<file path="src/rtl/memory_ctl.sv">
// MEM stage of a 5-stage RV32 pipeline: EX/MEM register, data-memory request FSM with wait
// states, byte-lane steering, load extraction and the MEM/WB writeback register.
module memory_ctl (
    input  logic        clk,
    input  logic        rst,
    input  logic        flush,
    input  logic [31:0] alu_result,
    input  logic [31:0] data_b_exe,
    input  logic [31:0] pc_exe,
    input  logic [31:0] instr_exe,
    output logic        dmem_req,
    output logic        dmem_we,
    output logic [31:0] dmem_addr,
    output logic [31:0] dmem_wdata,
    output logic [3:0]  dmem_be,
    input  logic [31:0] dmem_rdata,
    input  logic        dmem_ack,
    output logic        mem_stall,
    output logic        wb_we,
    output logic [4:0]  wb_rd,
    output logic [31:0] wb_data,
    output logic        misalign_exc
);

    localparam logic [6:0] OpLoad   = 7'b0000011;
    localparam logic [6:0] OpStore  = 7'b0100011;
    localparam logic [6:0] OpLui    = 7'b0110111;
    localparam logic [6:0] OpAuipc  = 7'b0010111;
    localparam logic [6:0] OpJal    = 7'b1101111;
    localparam logic [6:0] OpJalr   = 7'b1100111;
    localparam logic [6:0] OpOpImm  = 7'b0010011;
    localparam logic [6:0] OpOp     = 7'b0110011;

    typedef enum logic {StIdle, StAccess} state_t;

    state_t state_q, state_d;

    function automatic logic load_f3_ok(input logic [2:0] f3);
        return (f3 == 3'b000) || (f3 == 3'b001) || (f3 == 3'b010) ||
               (f3 == 3'b100) || (f3 == 3'b101);
    endfunction

    function automatic logic store_f3_ok(input logic [2:0] f3);
        return (f3 == 3'b000) || (f3 == 3'b001) || (f3 == 3'b010);
    endfunction

    // f3[1:0] encodes access size for both loads and stores (00 byte, 01 half, 10 word).
    function automatic logic is_misaligned(input logic [2:0] f3, input logic [1:0] a);
        return ((f3[1:0] == 2'b01) && a[0]) || ((f3[1:0] == 2'b10) && (a != 2'b00));
    endfunction

    // EX-side decode, used to launch the request at the capture edge
    logic [6:0] ex_opcode;
    logic [2:0] ex_f3;
    logic       ex_load, ex_store, ex_mis, start_access;
    logic [1:0] ex_a;
    logic [3:0] ex_be;
    logic [31:0] ex_wdata;

    assign ex_opcode    = instr_exe[6:0];
    assign ex_f3        = instr_exe[14:12];
    assign ex_a         = alu_result[1:0];
    assign ex_load      = (ex_opcode == OpLoad) && load_f3_ok(ex_f3);
    assign ex_store     = (ex_opcode == OpStore) && store_f3_ok(ex_f3);
    assign ex_mis       = is_misaligned(ex_f3, ex_a);
    assign start_access = ~mem_stall & ~flush & (ex_load | ex_store) & ~ex_mis;

    always_comb begin
        ex_be    = 4'b1111;
        ex_wdata = data_b_exe;
        case (ex_f3[1:0])
            2'b00: begin
                ex_be    = 4'b0001 << ex_a;
                ex_wdata = {4{data_b_exe[7:0]}};
            end
            2'b01: begin
                ex_be    = 4'b0011 << ex_a;
                ex_wdata = {2{data_b_exe[15:0]}};
            end
            default: begin
                ex_be    = 4'b1111;
                ex_wdata = data_b_exe;
            end
        endcase
    end

    assign mem_stall = (state_q == StAccess) & ~dmem_ack;
    assign dmem_req  = (state_q == StAccess);

    always_comb begin
        state_d = state_q;
        if (start_access) begin
            state_d = StAccess;
        end else if ((state_q == StAccess) && dmem_ack) begin
            state_d = StIdle;
        end
    end

    always_ff @(posedge clk or posedge rst) begin
        if (rst) begin
            state_q <= StIdle;
        end else begin
            state_q <= state_d;
        end
    end

    // Request fields are held until the ack edge; a back-to-back op reloads them on that edge.
    always_ff @(posedge clk or posedge rst) begin
        if (rst) begin
            dmem_addr  <= 32'd0;
            dmem_we    <= 1'b0;
            dmem_be    <= 4'd0;
            dmem_wdata <= 32'd0;
        end else if (start_access) begin
            dmem_addr  <= {alu_result[31:2], 2'b00};
            dmem_we    <= ex_store;
            dmem_be    <= ex_be;
            dmem_wdata <= ex_wdata;
        end else if ((state_q == StAccess) && dmem_ack) begin
            dmem_we <= 1'b0;
            dmem_be <= 4'd0;
        end
    end

    // EX/MEM stage register
    logic        m_valid;
    logic [31:0] m_instr, m_alu, m_b, m_pc;

    always_ff @(posedge clk or posedge rst) begin
        if (rst) begin
            m_valid <= 1'b0;
            m_instr <= 32'd0;
            m_alu   <= 32'd0;
            m_b     <= 32'd0;
            m_pc    <= 32'd0;
        end else if (!mem_stall) begin
            m_valid <= ~flush;
            m_instr <= instr_exe;
            m_alu   <= alu_result;
            m_b     <= data_b_exe;
            m_pc    <= pc_exe;
        end
    end

    logic unused_m;
    assign unused_m = ^{m_instr[31:15], m_b};

    // MEM-side decode and retirement
    logic [6:0]  m_opcode;
    logic [2:0]  m_f3;
    logic [4:0]  m_rd;
    logic        m_load, m_store, m_mis, retire, rd_writer, wb_we_d;
    logic [31:0] lane, load_data, wb_data_d;

    assign m_opcode = m_instr[6:0];
    assign m_f3     = m_instr[14:12];
    assign m_rd     = m_instr[11:7];
    assign m_load   = (m_opcode == OpLoad) && load_f3_ok(m_f3);
    assign m_store  = (m_opcode == OpStore) && store_f3_ok(m_f3);
    assign m_mis    = (m_load | m_store) & is_misaligned(m_f3, m_alu[1:0]);
    assign retire   = m_valid & ~mem_stall;

    assign lane = dmem_rdata >> {m_alu[1:0], 3'b000};

    always_comb begin
        load_data = lane;
        case (m_f3)
            3'b000:  load_data = {{24{lane[7]}}, lane[7:0]};
            3'b001:  load_data = {{16{lane[15]}}, lane[15:0]};
            3'b100:  load_data = {24'd0, lane[7:0]};
            3'b101:  load_data = {16'd0, lane[15:0]};
            default: load_data = lane;
        endcase
    end

    assign rd_writer = (m_opcode == OpLui) || (m_opcode == OpAuipc) || (m_opcode == OpJal) ||
                       (m_opcode == OpJalr) || (m_opcode == OpOpImm) || (m_opcode == OpOp) ||
                       (m_load && !m_mis);
    assign wb_we_d   = retire & rd_writer & (m_rd != 5'd0);

    always_comb begin
        wb_data_d = m_alu;
        if (m_load) begin
            wb_data_d = load_data;
        end else if ((m_opcode == OpJal) || (m_opcode == OpJalr)) begin
            wb_data_d = m_pc + 32'd4;
        end
    end

    always_ff @(posedge clk or posedge rst) begin
        if (rst) begin
            wb_we        <= 1'b0;
            wb_rd        <= 5'd0;
            wb_data      <= 32'd0;
            misalign_exc <= 1'b0;
        end else begin
            wb_we        <= wb_we_d;
            misalign_exc <= retire & m_mis;
            if (retire) begin
                wb_rd   <= m_rd;
                wb_data <= wb_data_d;
            end
        end
    end

endmodule
</file>
<file path="config.mk">
export PLATFORM = asap7
export DESIGN_NAME = memory_ctl
export DESIGN_NICKNAME = d
export VERILOG_FILES = /design/src/rtl/memory_ctl.sv
export SDC_FILE = /design/constraint.sdc
export NUM_CORES = 1
export LEC_CHECK = 0
export BUFFER_PORTS_ARGS = -buffer_cell BUFx2_ASAP7_75t_R
export CORE_UTILIZATION = 51
export CORNER = TC
export CTS_CLUSTER_SIZE = 16
export DETAILED_ROUTE_END_ITERATION = 10
export PLACE_DENSITY_LB_ADDON = 0.08
export SYNTH_ARGS = -nofsm -noshare
export SYNTH_HDL_FRONTEND = slang
export SYNTH_SLANG_ARGS = --single-unit
</file>
<file path="constraint.sdc">
# times in ps, capacitances in fF
create_clock -name clk -period 530 [get_ports clk]
set_clock_uncertainty 5 [all_clocks]
set_input_delay 53 -clock clk [delete_from_list [all_inputs] [get_ports clk]]
set_output_delay 53 -clock clk [all_outputs]
set_load 10 [all_outputs]
</file>
==> impl_results.md, run 1 <==
* Htree depth at 4
* Total power at approximately 1 mW
* Power share of the combinational group at ~28%
* CP startpoint kind: flop
* Commonest cells after routing, fill and taps aside: 428 x BUFx2, 187 x DFFASRHQNx1, 187 x TIEHIx1
* Overall Global Routing Usage at between 10% and 20%
* Die area at 389.4 um^2
* Worst slew margin at 33.06%
* DR pass1 iterations at 4
* Ys flop type: DFFASRHQNx1
* Fin Hold WS at approximately 4.5 ps
* CORE AREA at between 300 and 400 um^2
* CTS Buf Count at 17
* Routability cong. at 0.5669
* Synth Cell Area at 160.4 um^2
* Leading cell type in the layout, fill and taps excluded: BUFx2
* Worst EP required at around 470 ps
* Die extent in y at 19.73 um
* Remaining DRCs at 0
* Fill cells at between 1500 and 2000
* Fin crit share at between 80% and 90%
* LEAKAGE at around 150 nW
* CTS tree: done
* Clk slew on worst S/H paths at between 15 and 20 ps
* Minimum clock period at about 440 ps
* Synth async-reset ratio at 100.0%
* Vias at between 10000 and 15000
* First-pass GRT wire length at about 6000 um
* Drt via density at between 6 and 7
* Largest net degree at the start of global routing at between 80 and 90
* Sw Pwr at 0.3735 mW
* Non-filler cells, final at ~1900
* Int Pwr at roughly 0.64 mW
* Post-Syn Instances at 1151
* Fin nets at approximately 1900
* Avg Cell Area, Syn at 0.1393 um^2
* P&R area growth vs syn at 27.94%
* M3 Wirelength at between 1500 and 2000 um
* Drt initial violations at ~430
* Sequential cell area fraction in the yosys report at between 40% and 50%
* Inst Count DP at between 1500 and 2000
* Part of the power in registers at roughly two fifths
* Final hold viol count at 0
* ANT cells at 0
* Clock Path Buffers at 2
* Critical path class: flop to primary output
* Final setup violation count at 0
* Worst hold path class: primary input to flop
* CTS root buf: BUFx4
* WL M4 at about 440 um
* Num ports at ~270
* Post-DP HPWL at about 2900 um
* Clock power frac at around 34%
* Routed wire per std cell at roughly 2.1 um
* Postcts setup bufs at 0
* Vias in the first global route at 11780
* Critical Path Fanout Max at 45
* Cell area power density at just under 5000 mW/mm^2
* Distinct cells, synth at 38
* TNS Setup at 0 ps
* Worst slew pin tran at around 210 ps
* Seq cells post-synth at 187
* Worst Setup End Kind: primary output
* Worst vdd ir at 2.050 mV
* Yosys Warn Count at 1
* Sw Share at approximately 37%
* Port bufs at between 200 and 300
* Fmax at around 2300 MHz
* Grt total ovfl at 0
* Initial Util at roughly half
* Slew Limit Fails at 0
* Share of layout cells above drive strength 1 at 44.50%
* Clock insertion delay at the later pin of the skew report at a little under 90 ps
* Rows at between 60 and 70
* RSZ-0062 raised after global routing: false
* Total of max-cap violations at 0
* Sinks on Clock Net at 187
* Status: complete, no violations
* Detailed Route WL at a little under 4000 um
* Die width at between 15 and 20 um
* Critical Path AT at about 380 ps
* M2 WL at 1529 um
* Post-route ant nets at 0
## final timing paths
kind | end | cells after the start | from | slack, ps
worst max-delay path | mem_stall | 4 | dmem_req$_DFFE_PP0P_ | 89
worst min-delay path | m_instr[14]$_DFFE_PP0N_ | 3 | instr_exe[14] | 4
worst max register to register | wb_data[20]$_DFFE_PP0P_ | 6 | m_pc[2]$_DFFE_PP0N_ | 90
worst min register to register | dmem_be[0]$_DFFE_PP0P_ | 1 | dmem_be[0]$_DFFE_PP0P_ | 51
max in group asynchronous | dmem_addr[29]$_DFFE_PP0P_ | 6 | rst | 317
min in group asynchronous | dmem_addr[25]$_DFFE_PP0P_ | 5 | rst | 14
## what timing repair did
action	4_1_cts	5_1_grt
hold endpoints to repair	191	7
resized for setup	0	0
hold buffers	167	7
## cell families (layout without fill, tap and decap cells)
| kind of cell | after synthesis | in the layout | share of synthesized area (%) |
|---|---|---|---|
| and+or+nand+nor | 382 | 382 | 21.82 |
| AOI/OAI and AO/OA | 350 | 350 | 25.37 |
| buffers and inverters | 221 | 618 | 7.655 |
| DFF | 187 | 187 | 44.20 |
| xor gates and xnor gates | 9 | 9 | 0.9001 |
| other | 2 | 189 | 0.05455 |
## cells in the mapped netlist (3+ instances only)
cell         number  area share, %
AO31x2           11            1.6
NAND2x1         119            6.5
OR4x1            27            1.7
AOI221x1          7           0.89
AND3x1           13           0.71
INVx1           141            3.8
XOR2x2            4           0.40
DFFASRHQNx1     187             44
BUFx3             5           0.27
OA211x2          43            3.1
AO211x2           6           0.87
AOI211x1          4           0.44
OAI21x1          17            1.2
OR5x1            11           0.80
AND4x1           12           0.76
NOR2x1           48            2.6
OA21x2          103            6.6
OA31x2           13            1.8
BUFx2            71            3.2
OR2x2            37            2.0
AO21x1          113            6.2
BUFx6f            3           0.27
AO221x1          11            1.0
NOR3x1            8           0.80
AOI22x1           3           0.27
XNOR2x2           5           0.50
OR3x1            34            1.9
AOI21x1          13           0.95
AND2x2           71            3.9
## metrics by stage
step	cell area (um^2)	setup WS, ps	util [%]
after detailed placement	186.4	101.4	60.16
final	205.2	88.96	66.21
after floorplan	168.6	197.7	-
after CTS	204.7	89.09	66.04
after global placement	186.4	102.3	60.16
after global routing	205.2	75.21	66.21
## per-layer routing
metal | part of all wire, % | GRT usage [%]
M7 | 0 | 0
M6 | 0 | 0
M5 | 3.8 | 3.168
M4 | 11 | 3.829
M3 | 46 | 23.22
M2 | 39 | 30.25
## power groups by stage
stage                     logic (mW)  registers, mW  clock network [mW]
final                          0.279          0.395               0.342
after global routing           0.290          0.396               0.355
after CTS                      0.278          0.395               0.343
after detailed placement       0.256          0.403                   0
after global placement         0.255          0.403                   0
after floorplan                0.201          0.399                   0
## cell type report
cell class                      instances  area [um^2]  share of cell area [%]
Clock buffer                           19        3.718                   1.812
Clock inverter                         13        2.318                   1.130
Inverter                              142        6.299                   3.070
Multi-Input combinational cell        741        77.11                   37.59
Sequential cell                       187        70.89                   34.55
Tap cell                              130        3.791                   1.848
Tie cell                              189        8.267                   4.029
Timing Repair Buffer                  444        32.78                   15.97
## critical path, stage by stage (launching register included)
cell and delay (ps):
DFFASRHQNx1 62, OR2x2 33, INVx3 39, BUFx3 77
BUFx2 61
## state kept, by name (all words and copies together) (netlist names)
name	cells
dmem_we	1
m_alu	32
dmem_addr	30
wb_we	1
m_pc	32
dmem_req	1
misalign_exc	1
dmem_wdata	32
dmem_be	4
m_valid	1
m_instr	15
wb_rd	5
wb_data	32
No activity file was read; power rests on OpenSTA's default activity.
==> run 2: changes to the inputs <==
--- a/config.mk
+++ b/config.mk
@@ -5,8 +5,9 @@
 export SDC_FILE = /design/constraint.sdc
 export NUM_CORES = 1
 export LEC_CHECK = 0
+export ABC_AREA = 1
 export BUFFER_PORTS_ARGS = -buffer_cell BUFx2_ASAP7_75t_R
-export CORE_UTILIZATION = 51
+export CORE_UTILIZATION = 57
 export CORNER = TC
 export CTS_CLUSTER_SIZE = 16
 export DETAILED_ROUTE_END_ITERATION = 10
==> constraint.sdc (replaced) <==
# times in ps, capacitances in fF
create_clock -name clk -period 450 [get_ports clk]
set_clock_uncertainty 5 [all_clocks]
set_input_delay 45 -clock clk [delete_from_list [all_inputs] [get_ports clk]]
set_output_delay 45 -clock clk [all_outputs]
set_load 10 [all_outputs]
==> run 2 against run 1 <==
  * Global-route usage increased by 1.5 points
  * Cell area increased by 5.9%
  * Total power increased by 16%
  * Die area decreased by 5.2%
  * Clock-buffer cell count increased by 2
  * Setup slack got worse by 29 ps
  * Critical endpoint is now wb_data[8]$_DFFE_PP0P_
  * First-iteration DRC count decreased by 18%
  * Hold slack got worse by 0.83 ps
  * Wire length increased by 5.5%
==> impl_results.md, run 2 <==
* Final hold viol count at 0 (unchanged)
* Reg2reg start: m_alu[0]$_DFFE_PP0N_ (was m_pc[2]$_DFFE_PP0N_)
* Remaining DRCs at 0 (unchanged)
* CORE AREA at 292.1 um^2 (was 309.9 um^2)
* Worst hold path class: primary input to async pin (was primary input to flop)
* DR pass1 iterations at 4 (unchanged)
* Fin nets at 2095 (was 1886)
* Cell taking the most area after synthesis: DFFASRHQNx1 (unchanged)
* Clk slew on worst S/H paths at 18 ps (was 19 ps)
* Place WS at 56.34 ps (was 101.4 ps)
* Die area at 369.1 um^2 (was 389.4 um^2)
* Total of max-cap violations at 0 (unchanged)
* Leading cell type in the layout, fill and taps excluded: BUFx2 (unchanged)
* Largest net degree at the start of global routing at 97 (was 89)
* Htree depth at 4 (unchanged)
* Clock Path Buffers at 2 (unchanged)
* Sequential cell area fraction in the yosys report at 41.98% (was 44.20%)
* CTS root buf: BUFx4 (unchanged)
* Post-Syn Instances at 1305 (was 1151)
* Avg Cell Area, Syn at 0.1294 um^2 (was 0.1393 um^2)
* R2R depth at 8 (was 6)
* Vias at 13660 (was 12860)
* Die extent in y at 19.21 um (was 19.73 um)
* Critical Path AT at 463 ps (was 383 ps)
* ANT cells at 0 (unchanged)
* Vias in the first global route at 12760 (was 11780)
* Postcts setup bufs at 0 (unchanged)
* Status: complete, no violations (unchanged)
* DP Area at 196.1 um^2 (was 186.4 um^2)
* Clock insertion delay at the later pin of the skew report at 88 ps (about the same)
* Cell area power density at 5445 mW/mm^2 (was 4950 mW/mm^2)
* R2r endpoint: wb_data[8]$_DFFE_PP0P_ (was wb_data[20]$_DFFE_PP0P_)
* WL M4 at 540 um (was 442 um)
* Top-area cell type share of the netlist area at 41.98% (was 44.20%)
* Fill cells at 1522 (was 1760)
* Post-route setup slack at 60.16 ps (was 88.96 ps)
* Fmax at 2565 MHz
* Post-DP HPWL at 3059 um (was 2904 um)
* Routability cong. at 0.6091 (was 0.5669)
* Detailed Route WL at 4146 um (was 3931 um)
* Die width at 19.21 um (was 19.73 um)
* Non-filler cells, final at 2070 (was 1865)
* Compound-cell area share of the yosys netlist at 24.61% (was 25.37%)
* LEAKAGE at 154.2 nW (was 151.2 nW)
* Count leader, synth: INVx1 (was DFFASRHQNx1)
* Multi-input logic area at 82.30 um^2 (was 77.11 um^2)
* # resized after CTS at 0 (unchanged)
* CTS tree: done (unchanged)
* Post-route ant nets at 0 (unchanged)
* Worst slew pin tran at 206.4 ps (was 214.2 ps)
* Design area at 217.2 um^2 (was 205.2 um^2)
* Cell Chain, Critical Path: INVx1 > BUFx3 > AOI211x1 > OAI21x1 > BUFx6f > INVx1 > OAI21x1 > AOI21x1 (was OR2x2 > INVx3 > BUFx3 > BUFx2)
* Sinks on Clock Net at 187 (unchanged)
* Minimum clock period at between 300 and 400 ps
* Rows at 63 (was 65)
* RSZ-0062 raised after global routing: false (unchanged)
* Worst slew margin at 35.49% (was 33.06%)
* Ys flop type: DFFASRHQNx1 (unchanged)
* Most frequent cells after synthesis: 222 x INVx1, 187 x DFFASRHQNx1, 177 x NOR2x1, 140 x AO21x1, 135 x NAND2x1 (was 187 x DFFASRHQNx1, 141 x INVx1, 119 x NAND2x1, 113 x AO21x1, 103 x OA21x2)
* Seq cells post-synth at 187 (unchanged)
* Commonest cells after routing, fill and taps aside: 472 x BUFx2, 219 x INVx1, 187 x DFFASRHQNx1, 187 x TIEHIx1, 177 x NOR2x1 (was 428 x BUFx2, 187 x DFFASRHQNx1, 187 x TIEHIx1)
* Largest family of logic cells by synthesized area: compound AO/OA/AOI/OAI gates (unchanged)
* P&R area growth vs syn at 28.64% (was 27.94%)
* TNS Setup at 0 ps (unchanged)
* Drt initial violations at 355 (was 431)
* Synth Cell Area at 168.9 um^2 (was 160.4 um^2)
* Slew Limit Fails at 0 (unchanged)
* Routed wire per std cell at 2.003 um (was 2.108 um)
* Final core occ at 74.36% (was 66.21%)
* Port bufs at 254 (unchanged)
* Critical-path top delay cell: DFFASRHQNx1 (was BUFx3)
* CTS Buf Count at 17 (unchanged)
* Largest cells by area after synthesis: DFFASRHQNx1 42%, NOR2x1 9.2%, AO21x1 7.3% (was DFFASRHQNx1 44%, OA21x2 6.6%, NAND2x1 6.5%)
* Xor-xnor portion of the synthesized cell area at 0.6649% (was 0.9001%)
* CP peak stage delay at 81 ps (was 77 ps)
* Grt total ovfl at 0 (unchanged)
* Final setup violation count at 0 (unchanged)
* Critical Path Fanout Max at 30 (was 45)
* M2 WL at 1395 um (was 1529 um)
* Critical path class: flop to flop (was flop to primary output)
* Adder and majority gate portion of the synthesized area at 0% (unchanged)
* CP startpoint kind: flop (unchanged)
* Worst EP required at 523 ps (was 472 ps)
* First-pass GRT wire length at 6483 um (was 6077 um)
* Share of layout cells above drive strength 1 at 32.20% (was 44.50%)
* Worst Setup End Kind: flop (was primary output)
* Drt via density at 6.599 (was 6.894)
* Yosys Warn Count at 1 (unchanged)
* Fin crit share at between 80% and 90%
* Distinct cells, synth at 31 (was 38)
* Initial Util at 57.81% (was 51.75%)
* Synth async-reset ratio at 100.0% (unchanged)
* Worst vdd ir at 3.359 mV (was 2.050 mV)
* Overall Global Routing Usage at 13.81% (was 12.27%)
* Num ports at 274 (unchanged)
* Sequential Area at 70.89 um^2 (unchanged)
* Simple-Gate Fraction of Synth Area at 23.47% (was 21.82%)
* Inst Count DP at 1823 (was 1659)
* M3 Wirelength at 2067 um (was 1808 um)
* Register-to-register setup slack at 60 ps (was 90 ps)
-- run 2: area by class of cell --
class                   count  area share (%)
flip-flops and latches    187           32.64
clock buffers              21           1.732
clock inverters            11          0.7719
well taps                 126           1.692
tie cells                 189           3.806
multi-input cells         822           37.89
repair buffers            491           16.92
inverters                 223           4.551
-- run 2: what timing repair did --
item                                    CTS  global route
endpoints found under the setup margin    0             0
hold endpoints to repair                216             7
hold buffers                            208             7
-- run 2: logic make-up (layout without fill, tap and decap cells) --
logic type	after synthesis	count (layout)
and+or+nand+nor	429	429
AOI/OAI and AO/OA	386	386
buffers and inverters	294	746
DFF	187	187
xor gates and xnor gates	7	7
other	2	189
-- run 2: how the worst max path moves through the flow --
| stage | start | end | depth (start not counted) |
|---|---|---|---|
| global route | m_alu[0]$_DFFE_PP0N_ | wb_data[8]$_DFFE_PP0P_ | 8 |
| detailed placement | instr_exe[13] | dmem_be[0]$_DFFE_PP0P_ | 10 |
| floorplan | m_pc[2]$_DFFE_PP0N_ | wb_data[27]$_DFFE_PP0P_ | 9 |
| global placement | instr_exe[13] | dmem_be[2]$_DFFE_PP0P_ | 10 |
| finish | m_alu[0]$_DFFE_PP0N_ | wb_data[8]$_DFFE_PP0P_ | 8 |
| CTS | m_alu[0]$_DFFE_PP0N_ | wb_data[8]$_DFFE_PP0P_ | 8 |
-- run 2: worst max-delay path, delay by kind of cell, from the launching register on --
| family | cells | cell delay, ps |
|---|---|---|
| AOI/OAI and AO/OA | 4 | 142 |
| buffers and inverters | 4 | 149 |
| DFF | 1 | 81 |
-- run 2: per-stage QoR --
| step | total power, mW | hold WS, ps |
|---|---|---|
| final | 1.183 | 3.653 |
| after global routing | 1.215 | 0.04395 |
| after CTS | 1.183 | 0.5840 |
| after detailed placement | 0.7797 | 52.35 |
| after global placement | 0.7770 | 52.37 |
| after floorplan | 0.7037 | 44.31 |
-- run 2: metal layers --
layer / up-vias / global-route usage [%] / share of wire (%)
M7: - / 0 / 0
M5: 0 / 3.361 / 3.4
M1: 5171 / - / -
M4: 148 / 4.217 / 13
M2: 7323 / 32.10 / 34
M6: 0 / 0 / 0
M3: 1017 / 28.08 / 50
-- run 2: report_power, final --
group          internal (mW)  switching (mW)  leakage, nW
combinational          0.129           0.240          115
sequential             0.412          0.0247         32.1
clock                  0.183           0.194         6.73
total                  0.723           0.459          154
==> run 3: changes to the inputs <==
--- a/config.mk
+++ b/config.mk
@@ -5,12 +5,12 @@
 export SDC_FILE = /design/constraint.sdc
 export NUM_CORES = 1
 export LEC_CHECK = 0
-export ABC_AREA = 1
 export BUFFER_PORTS_ARGS = -buffer_cell BUFx2_ASAP7_75t_R
-export CORE_UTILIZATION = 57
+export CORE_UTILIZATION = 56
 export CORNER = TC
 export CTS_CLUSTER_SIZE = 16
 export DETAILED_ROUTE_END_ITERATION = 10
+export HOLD_SLACK_MARGIN = 5.0
 export PLACE_DENSITY_LB_ADDON = 0.08
 export SYNTH_ARGS = -nofsm -noshare
 export SYNTH_HDL_FRONTEND = slang
==> run 3 against run 2 <==
  * The run now ends with hold timing unresolved
  * Setup slack got worse by 16 ps
  * Cell area fell by 2.9%
  * Non-clock buffer count rose by 24
  * Final cell count fell by 6.8%
  * Fmax fell by 3.9%
  * Total power rose by 2.3%
  * Clock-buffer cell count fell by 1
  * Combinational power fell by 7.6%
  * Flip-flop and latch count did not move
  * Critical endpoint is now mem_stall
  * Largest power group unchanged
==> impl_results.md, run 3 (synthesis gave the netlist of run 1 again) <==
* Failing checks: hold timing
* Vias in the first global route at 11920 (was 12760)
* Htree depth at 4 (unchanged)
* Leading cell type in the layout, fill and taps excluded: BUFx2 (unchanged)
* CP startpoint kind: flop (unchanged)
* Grt total ovfl at 0 (unchanged)
* Clock Path Buffers at 2 (unchanged)
* Worst slew margin at 13.67% (was 35.49%)
* P&R area growth vs syn at 31.57% (was 28.64%)
* Commonest cells after routing, fill and taps aside: 496 x BUFx2, 187 x DFFASRHQNx1, 187 x TIEHIx1 (was 472 x BUFx2, 219 x INVx1, 187 x DFFASRHQNx1, 187 x TIEHIx1, 177 x NOR2x1)
* Worst Setup SP: dmem_req$_DFFE_PP0P_ (was m_alu[0]$_DFFE_PP0N_)
* RSZ-0062 raised after global routing: false (unchanged)
* Worst slew pin tran at 276.2 ps (was 206.4 ps)
* Minimum clock period at 405.7 ps (was 389.8 ps)
* Status: finished, violations left (was complete, no violations)
* Drt via density at 6.921 (was 6.599)
* Die width at 18.92 um (was 19.21 um)
* Post-DP HPWL at 2862 um (was 3059 um)
* Die extent in y at 18.92 um (was 19.21 um)
* Sinks on Clock Net at 187 (unchanged)
* Fin Hold WS at -4.377 ps (was 3.653 ps)
* Post-route ant nets at 0 (unchanged)
* Critical Path AT at 356 ps (was 463 ps)
* Critical path class: flop to primary output (was flop to flop)
* Worst vdd ir at 2.934 mV (was 3.359 mV)
* DR pass1 iterations at 6 (was 4)
* Port bufs at 254 (unchanged)
* Largest net degree at the start of global routing at 93 (was 97)
* Clk slew on worst S/H paths at 20 ps (was 18 ps)
* Initial Util at 56.86% (was 57.81%)
* Fin nets at 1957 (was 2095)
* Total power at 1.209 mW (was 1.183 mW)
* Cell area power density at 5732 mW/mm^2 (was 5445 mW/mm^2)
* Routed wire per std cell at 2.070 um (was 2.003 um)
* Die area at 358.0 um^2 (was 369.1 um^2)
* CTS Buf Count at 17 (unchanged)
* CORE AREA at 282.0 um^2 (was 292.1 um^2)
* Critical Path Fanout Max at 44 (was 30)
* TNS Setup at 0 ps (unchanged)
* Final hold viol count at 9 (was 0)
* CTS tree: done (unchanged)
* R2R depth at 6 (was 8)
* LEAKAGE at 156.7 nW (was 154.2 nW)
* Register-to-register setup slack at 58 ps (was 60 ps)
* Vias at 13360 (was 13660)
* Final setup violation count at 0 (unchanged)
* Share of layout cells above drive strength 1 at 46.68% (was 32.20%)
* ANT cells at 0 (unchanged)
* Total of max-cap violations at 0 (unchanged)
* Remaining DRCs at 0 (unchanged)
* Worst hold path class: primary input to async pin (unchanged)
* # resized after CTS at 0 (unchanged)
* Slew Limit Fails at 0 (unchanged)
* Rows at 62 (was 63)
* CTS root buf: BUFx4 (unchanged)
* Overall Global Routing Usage at 13.29% (was 13.81%)
* Detailed Route WL at 3996 um (was 4146 um)
* Fmax at 2465 MHz (was 2565 MHz)
* Clock insertion delay at the later pin of the skew report at 89 ps (was 88 ps)
* Reg2reg start: m_pc[7]$_DFFE_PP0N_ (was m_alu[0]$_DFFE_PP0N_)
* Worst Setup End Kind: primary output (was flop)
* Num ports at 274 (unchanged)
* Fin crit share at 90.16% (was 86.63%)
* Final core occ at 74.81% (was 74.36%)
* Worst EP required at 400 ps (was 523 ps)
* Routability cong. at 0.5925 (was 0.6091)
* First-pass GRT wire length at 6171 um (was 6483 um)
* Drt initial violations at 379 (was 355)
* R2r endpoint: wb_data[23]$_DFFE_PP0P_ (was wb_data[8]$_DFFE_PP0P_)
==> run 3: changes by cell type in the layout (fill, tap and decap cells not counted), moves of 17 or more <==
cell	delta
OR3x1	+22
AO21x1	-27
AND2x2	+17
OA21x2	+73
OR4x1	+27
OA211x2	+41
OAI21x1	-86
INVx1	-79
NAND3x1	-22
BUFx2	+24
AOI21x1	-79
OR2x2	+33
NOR2x1	-129
==> run 3: how the worst max path moves through the flow <==
stage / endpoint / slack, ps / cells after the start
final: mem_stall / 44 / 4
after global routing: mem_stall / 32 / 4
after CTS: mem_stall / 45 / 4
after detailed placement: wb_data[27]$_DFFE_PP0P_ / 65 / 6
after global placement: wb_data[23]$_DFFE_PP0P_ / 68 / 6
after floorplan: wb_data[16]$_DFFE_PP0P_ / 118 / 8
==> run 3: metrics by stage <==
stage / hold WS [ps] / setup slack (ps) / cells / area (um^2)
2_1_floorplan: 36.23 / 117.7 / 1338 / 168.6
3_3_place_gp: 51.74 / 67.85 / 1657 / 186.8
3_5_place_dp: 52.36 / 65.02 / 1657 / 186.8
4_1_cts: 5.382 / 45.37 / 1896 / 208.5
5_1_grt: 4.945 / 31.68 / 1930 / 211.0
6_report: -4.377 / 44.26 / 1930 / 211.0
==> run 3: worst max-delay path, stage by stage (launching register included) <==
cell	delay, ps
DFFASRHQNx1	62
OR2x2	33
INVx3	26
BUFx3	65
BUFx2	60
==> run 3: repair_timing <==
| action | in CTS | in global routing |
|---|---|---|
| setup buffers | 0 | 0 |
| hold buffers | 207 | 34 |
| endpoints found under the setup margin | 0 | 0 |
| endpoints found under the hold margin | 199 | 37 |
==> run 3: final cells by class <==
type                            instances  area (um^2)
Clock buffer                           20        3.849
Clock inverter                         12        2.770
Fill cell                            1468        71.05
Inverter                              142        6.299
Multi-Input combinational cell        741        77.11
Sequential cell                       187        70.89
Tap cell                              124        3.616
Tie cell                              189        8.267
Timing Repair Buffer                  515        38.19
==> run 3: per-layer routing <==
metal,vias to the layer above,wire length [um],GRT usage (%)
M6,0,0,0
M5,0,144,3.520
M1,4980,-,-
M7,-,0,0
M3,1021,1878,25.30
M2,7217,1484,33.03
M4,140,488,3.790
==> run 3: power by group <==
part | switching [mW] | internal (mW) | total, mW
clock network | 0.208 | 0.195 | 0.404
registers | 0.0299 | 0.435 | 0.465
logic | 0.202 | 0.138 | 0.341
total | 0.441 | 0.769 | 1.21
